<file path="src/rtl/sha512_msg_padder.sv">
// SHA-512 message padder: packs big-endian 64-bit message words into 1024-bit blocks
// with 0x80 marker, zero fill and 128-bit bit length. Optional abort input: MSG_ABORT_EN.
module sha512_msg_padder #(
  parameter int LEN_W = 64
) (
  input  logic          clk,
  input  logic          reset,
  input  logic          in_valid,
  output logic          in_ready,
  input  logic [63:0]   in_data,
  input  logic          in_last,
  input  logic [3:0]    in_bytes,
`ifdef MSG_ABORT_EN
  input  logic          in_abort,
`endif
  output logic          blk_valid,
  input  logic          blk_ready,
  output logic [1023:0] blk_data,
  output logic          blk_first,
  output logic          blk_last
);

  typedef enum logic [1:0] {
    FILL = 2'd0,
    BLK  = 2'd1,
    PAD  = 2'd2,
    FIN  = 2'd3
  } state_t;

  state_t             state, state_nxt;
  logic [3:0]         wi, wi_nxt;
  logic [LEN_W-1:0]   bit_len, bit_len_nxt;
  logic [LEN_W-1:0]   total_len, total_len_nxt;
  logic               first_pending, first_nxt;
  logic               full_pad, full_pad_nxt;
  logic               blk_valid_nxt, blk_first_nxt, blk_last_nxt;
  logic [1023:0]      blk_data_nxt;
  logic [63:0]        msg_words [15];
  logic               store_word;

  logic               abort;
  logic [3:0]         eff_nb;
  logic [6:0]         nb_bits;
  logic [63:0]        data_mask;
  logic [63:0]        marker;
  logic [7:0]         pad_off;
  logic [LEN_W-1:0]   msg_len;
  logic               fits;
  logic               spill;
  logic [63:0]        word_val;
  logic [1023:0]      assembled;

`ifdef MSG_ABORT_EN
  assign abort = in_abort;
`else
  assign abort = 1'b0;
`endif

  assign in_ready  = (state == FILL);
  assign eff_nb    = in_last ? in_bytes : 4'd8;
  assign nb_bits   = {eff_nb, 3'b000};
  assign data_mask = ~(64'hFFFF_FFFF_FFFF_FFFF >> nb_bits);
  // nb=8 shifts the marker out of the current word; spill places it in the next one
  assign marker    = in_last ? (64'h8000_0000_0000_0000 >> nb_bits) : 64'h0;
  assign spill     = in_last & (in_bytes == 4'd8);
  assign pad_off   = {1'b0, wi, 3'b000} + {4'b0000, in_bytes};
  assign msg_len   = bit_len + LEN_W'(nb_bits);
  assign fits      = in_last & (pad_off <= 8'd111);

  // Block image formed from stored words plus the word being accepted now
  always_comb begin
    assembled = 1024'h0;
    word_val  = 64'h0;
    for (int j = 0; j < 16; j++) begin
      if (j < int'(wi)) begin
        word_val = msg_words[j];
      end else if (j == int'(wi)) begin
        word_val = (in_data & data_mask) | marker;
      end else if (spill && (j == int'(wi) + 1)) begin
        word_val = 64'h8000_0000_0000_0000;
      end else begin
        word_val = 64'h0;
      end
      assembled[1023 - 64*j -: 64] = word_val;
    end
    if (fits) begin
      assembled[127:0] = {{(128-LEN_W){1'b0}}, msg_len};
    end else begin
      assembled[127:0] = assembled[127:0];
    end
  end

  // Next-state and next-output logic
  always_comb begin
    state_nxt     = state;
    wi_nxt        = wi;
    bit_len_nxt   = bit_len;
    total_len_nxt = total_len;
    first_nxt     = first_pending;
    full_pad_nxt  = full_pad;
    blk_valid_nxt = blk_valid;
    blk_data_nxt  = blk_data;
    blk_first_nxt = blk_first;
    blk_last_nxt  = blk_last;
    store_word    = 1'b0;
    case (state)
      FILL: begin
        if (abort) begin
          wi_nxt      = 4'd0;
          bit_len_nxt = {LEN_W{1'b0}};
          first_nxt   = 1'b1;
        end else if (in_valid) begin
          store_word  = (wi != 4'd15);
          bit_len_nxt = msg_len;
          if (in_last) begin
            blk_valid_nxt = 1'b1;
            blk_data_nxt  = assembled;
            blk_first_nxt = first_pending;
            total_len_nxt = msg_len;
            full_pad_nxt  = (pad_off == 8'd128);
            if (fits) begin
              blk_last_nxt = 1'b1;
              state_nxt    = FIN;
            end else begin
              blk_last_nxt = 1'b0;
              state_nxt    = PAD;
            end
          end else if (wi == 4'd15) begin
            blk_valid_nxt = 1'b1;
            blk_data_nxt  = assembled;
            blk_first_nxt = first_pending;
            blk_last_nxt  = 1'b0;
            state_nxt     = BLK;
          end else begin
            wi_nxt = wi + 4'd1;
          end
        end else begin
          state_nxt = FILL;
        end
      end
      BLK: begin
        if (blk_ready) begin
          blk_valid_nxt = 1'b0;
          first_nxt     = 1'b0;
          wi_nxt        = 4'd0;
          state_nxt     = FILL;
        end else begin
          state_nxt = BLK;
        end
      end
      PAD: begin
        if (blk_ready) begin
          blk_data_nxt  = {(full_pad ? 64'h8000_0000_0000_0000 : 64'h0), 832'h0,
                           {(128-LEN_W){1'b0}}, total_len};
          blk_first_nxt = 1'b0;
          blk_last_nxt  = 1'b1;
          state_nxt     = FIN;
        end else begin
          state_nxt = PAD;
        end
      end
      FIN: begin
        if (blk_ready) begin
          blk_valid_nxt = 1'b0;
          wi_nxt        = 4'd0;
          bit_len_nxt   = {LEN_W{1'b0}};
          first_nxt     = 1'b1;
          state_nxt     = FILL;
        end else begin
          state_nxt = FIN;
        end
      end
      default: begin
        state_nxt = FILL;
      end
    endcase
  end

  // State register
  always_ff @(posedge clk or posedge reset) begin
    if (reset) begin
      state <= FILL;
    end else begin
      state <= state_nxt;
    end
  end

  // Datapath and registered outputs
  always_ff @(posedge clk or posedge reset) begin
    if (reset) begin
      wi            <= 4'd0;
      bit_len       <= {LEN_W{1'b0}};
      total_len     <= {LEN_W{1'b0}};
      first_pending <= 1'b1;
      full_pad      <= 1'b0;
      blk_valid     <= 1'b0;
      blk_data      <= 1024'h0;
      blk_first     <= 1'b0;
      blk_last      <= 1'b0;
      for (int k = 0; k < 15; k++) begin
        msg_words[k] <= 64'h0;
      end
    end else begin
      wi            <= wi_nxt;
      bit_len       <= bit_len_nxt;
      total_len     <= total_len_nxt;
      first_pending <= first_nxt;
      full_pad      <= full_pad_nxt;
      blk_valid     <= blk_valid_nxt;
      blk_data      <= blk_data_nxt;
      blk_first     <= blk_first_nxt;
      blk_last      <= blk_last_nxt;
      if (store_word) begin
        msg_words[wi] <= in_data;
      end
    end
  end

endmodule

</file>
<file path="config.mk">
export PLATFORM = ihp-sg13g2
export DESIGN_NAME = sha512_msg_padder
export DESIGN_NICKNAME = d
export VERILOG_FILES = /design/src/rtl/sha512_msg_padder.sv
export SDC_FILE = /design/constraint.sdc
export NUM_CORES = 2
export LEC_CHECK = 0
export BUFFER_PORTS_ARGS = -buffer_cell sg13g2_buf_2
export CAP_MARGIN = 20
export CELL_PAD_IN_SITES_DETAIL_PLACEMENT = 2
export CELL_PAD_IN_SITES_GLOBAL_PLACEMENT = 2
export CORE_ASPECT_RATIO = 0.8
export CORE_MARGIN = 20
export CORE_UTILIZATION = 37
export DETAILED_ROUTE_END_ITERATION = 7
export PLACE_DENSITY = 0.85
export SLEW_MARGIN = 20
export SYNTH_ARGS = -nofsm -noshare
export SYNTH_HDL_FRONTEND = slang
export SYNTH_SLANG_ARGS = --single-unit
</file>
<file path="constraint.sdc">
create_clock -name clk -period 38 [get_ports clk]
set_input_delay 3.8 -clock clk [delete_from_list [all_inputs] [get_ports clk]]
set_output_delay 3.8 -clock clk [all_outputs]
set_load 0.03 [all_outputs]
</file>
==> out/metrics.cfg <==
[global_routing]
grt_pass1_vias=85700
grt_max_degree=9
overflow=0
gr-usage-all-layers_pct=15.4
antenna_found_initial=10
grt_pass1_wl_mm=892

[placement]
hpwlAfterDp_mm=488
placement.io_buffers=1100
gp_congestion=0.576
post-place-cells=10100

[worst_setup_path]
startpoint_type=input port
worstPathCellList=buf_2 -> nor2b_1 -> nor2b_1 -> nand2_1 -> buf_1 -> buf_1 -> buf_1 -> buf_1 -> buf_1 -> buf_1 -> buf_1 -> buf_1 -> buf_1 -> buf_1 -> buf_1 -> buf_1 -> buf_1 -> buf_1 -> nand3_1 -> o21ai_1
critPathMaxFanout=8
path_class=input port to flop
path_common_cell=buf_1
ff2ff_setup_slack_ns=33.79
max_stage_delay_ns=0.23
critPathArrivalTime_ns=7.65
required_ns=38.29
critPathSlowestCell=buf_1
end_kind=flop

[yosys]
synthTopCellsByCount=dfrbpq_1, o21ai_1, mux2_1
ys_ff_latch=2117
syn_area_per_cell_sq_um=20.2
yosysMostFrequentCell=dfrbpq_1
ys_top_cells_by_area=dfrbpq_1, mux2_1, o21ai_1
synthFlopType=dfrbpq_1
syn-cell-area_sq_um=172000
ys_seq_area_share_pct=60.3
synth_cells=8499
synth_cell_types=37
yosysTopAreaCell=dfrbpq_1
yosysTopAreaCellShare_pct=60.3
yosys_warnings=1
synth_nets=8572

[timing]
slew_headroom_pct=35.4
drv_fanout=3
hold_viol=0
whs_ns=0.284
setup_tns_ns=0
rsz0062_at_grt=false
maxSlewViolCount=0
finalCritPeriodShare_pct=19.3
final-setup-viol-count=0
tightest_slew_ns=1.62
max_freq_mhz=136
fin_skew_ns=0.0230
fin_crit_ns=7.35

[power_and_ir_drop]
power_density_nw_per_um2=33.7
comb_power_share_pct=14.0
p_seq_share_pct=52.2
p_leak_nw=17500
switchingPower_mw=1.60
p_int_mw=5.19
sw_frac_of_total_pct=23.5
ir_worst_vdd_v=0.000794
p_clk_share_pct=33.9

[floorplan]
rows=160
design.core.area_sq_um=461000
die_h_um=650
io_pins=1101
tap_cells=0
die-area_sq_um=521000
start_util_pct=37.3
die_w_um=802

[detailed_routing]
drt-metal2-wl_mm=320
drtPass1Iterations=5
route.metal3.wl_mm=292
routedWlPerCell_um=62.3
drc=0
dr_wl_metal4_mm=41.0
drt-initial-drc-count=7112
vias_per_cell=8.07
routed.top_layer=Metal5
wirelength_mm=655
antenna_left=0
vias=84800

[clock_tree]
cts_hold_buf=0
post-cts-setup-buffers=0
cts_htree_levels=6
cts_tree=built
clkTransAtPathRegs_ns=0.03
cts_root_buffer=buf_16
insertion_delay_ns=0.45
numCtsBuffers=338
post_cts_resized=0
clockBufferDepth=4
cts.sinks=2117

[job]
drv_cap=0

[status]
violations=max-fanout violations
status=finished, violations left

[min_path]
min_path_type=flop to flop

[final_layout]
fin_util_pct=43.9
area_growth_pct=17.5
fin_nets=10500
fill_cells=27800
multi_input_area_sq_um=58200
drive_gt1_share_pct=14.5
register_area_sq_um=104000
fin_cells=10500

==> state kept, by name (all words and copies together) (netlist names) <==
name and flops:
blk_last 1, full_pad 1, bit_len 61, blk_valid 1, state 2, first_pending 1, wi 4, blk_data 1024
blk_first 1, msg_words 960, total_len 61
==> worst paths after layout <==
check,cells past startpoint,startpoint,endpoint
setup / recovery,20,in_valid,blk_data[134]
hold / removal,2,total_len[46],total_len[46]
setup reg to reg,19,wi[1],blk_data[134]
hold reg to reg,2,total_len[46],total_len[46]
max in group asynchronous,16,reset,blk_data[281]
min in group asynchronous,2,reset,blk_data[637]
==> cells by family (layout without fill, tap and decap cells) <==
group	count (synthesis)	count (layout)	synth area share [%]
AOI/OAI and AO/OA	2340	2340	13.4
xor gates and xnor gates	53	53	0.447
buffers and inverters	1213	3212	5.88
DFF	2117	2117	60.3
muxes	972	972	10.3
other	0	6	0
and+or+nand+nor	1804	1804	9.75
==> routing by layer <==
metal,track usage (%),up-vias
Metal5,0.0665,-
Metal2,36.2,44400
Metal3,24.6,3854
Metal4,1.80,128
Metal1,-,36400
==> per-stage QoR <==
stage / total power [mW] / worst slack (ns) / cell area [sq um]
after floorplan: 4.23 / 16.28 / 172000
after global placement: 4.40 / 30.69 / 184000
after detailed placement: 4.46 / 30.46 / 184000
after CTS: 6.75 / 30.93 / 202000
after global routing: 6.92 / 30.61 / 202000
final: 6.81 / 30.65 / 202000
==> cell usage in the layout, fill, tap and decap left out, types with 3 or more instances in the layout <==
cell / Yosys / final
a22oi_1: 796 / 796
xor2_1: 15 / 15
nand2_2: 3 / 3
buf_16: 3 / 393
nor4_2: 15 / 15
a21oi_1: 300 / 300
a21o_1: 53 / 53
buf_1: 695 / 1658
inv_2: 2 / 3
o21ai_1: 1167 / 1167
nor2_2: 3 / 3
nand2b_1: 20 / 20
xnor2_1: 38 / 38
or3_1: 3 / 3
nand2_1: 230 / 230
mux2_1: 972 / 972
nor3_1: 78 / 78
nor3_2: 6 / 6
antennanp: 0 / 6
buf_2: 393 / 1100
nand3b_1: 6 / 6
nand4_1: 45 / 45
and3_1: 139 / 139
and2_1: 74 / 74
inv_1: 58 / 57
dfrbpq_1: 2117 / 2117
nor2_1: 91 / 91
a221oi_1: 23 / 23
nor2b_1: 101 / 101
or2_1: 15 / 15
nor4_1: 21 / 21
nand3_1: 938 / 938
and4_1: 13 / 13
==> critical path, delay by kind of cell <==
family          cells  cell delay [ns]
buf+inv            15             3.12
simple gates        4             0.63
compound gates      1             0.08
==> power groups by stage <==
| stage | clock, mW | combinational (mW) | sequential [mW] |
|---|---|---|---|
| CTS | 2.26 | 0.936 | 3.55 |
| detailed placement | 0 | 0.898 | 3.56 |
| global route | 2.35 | 1.01 | 3.56 |
| floorplan | 0 | 0.450 | 3.78 |
| global placement | 0 | 0.858 | 3.55 |
| finish | 2.30 | 0.950 | 3.55 |
==> cell type report <==
type / instances / area share, %
antenna: 6 / 0.0162
clock buffer: 394 / 8.83
inverter: 60 / 0.164
multi-input combinational: 5169 / 28.8
sequential: 2117 / 51.3
timing repair buffer: 2758 / 10.9
Power figures use the tool's default switching activity.
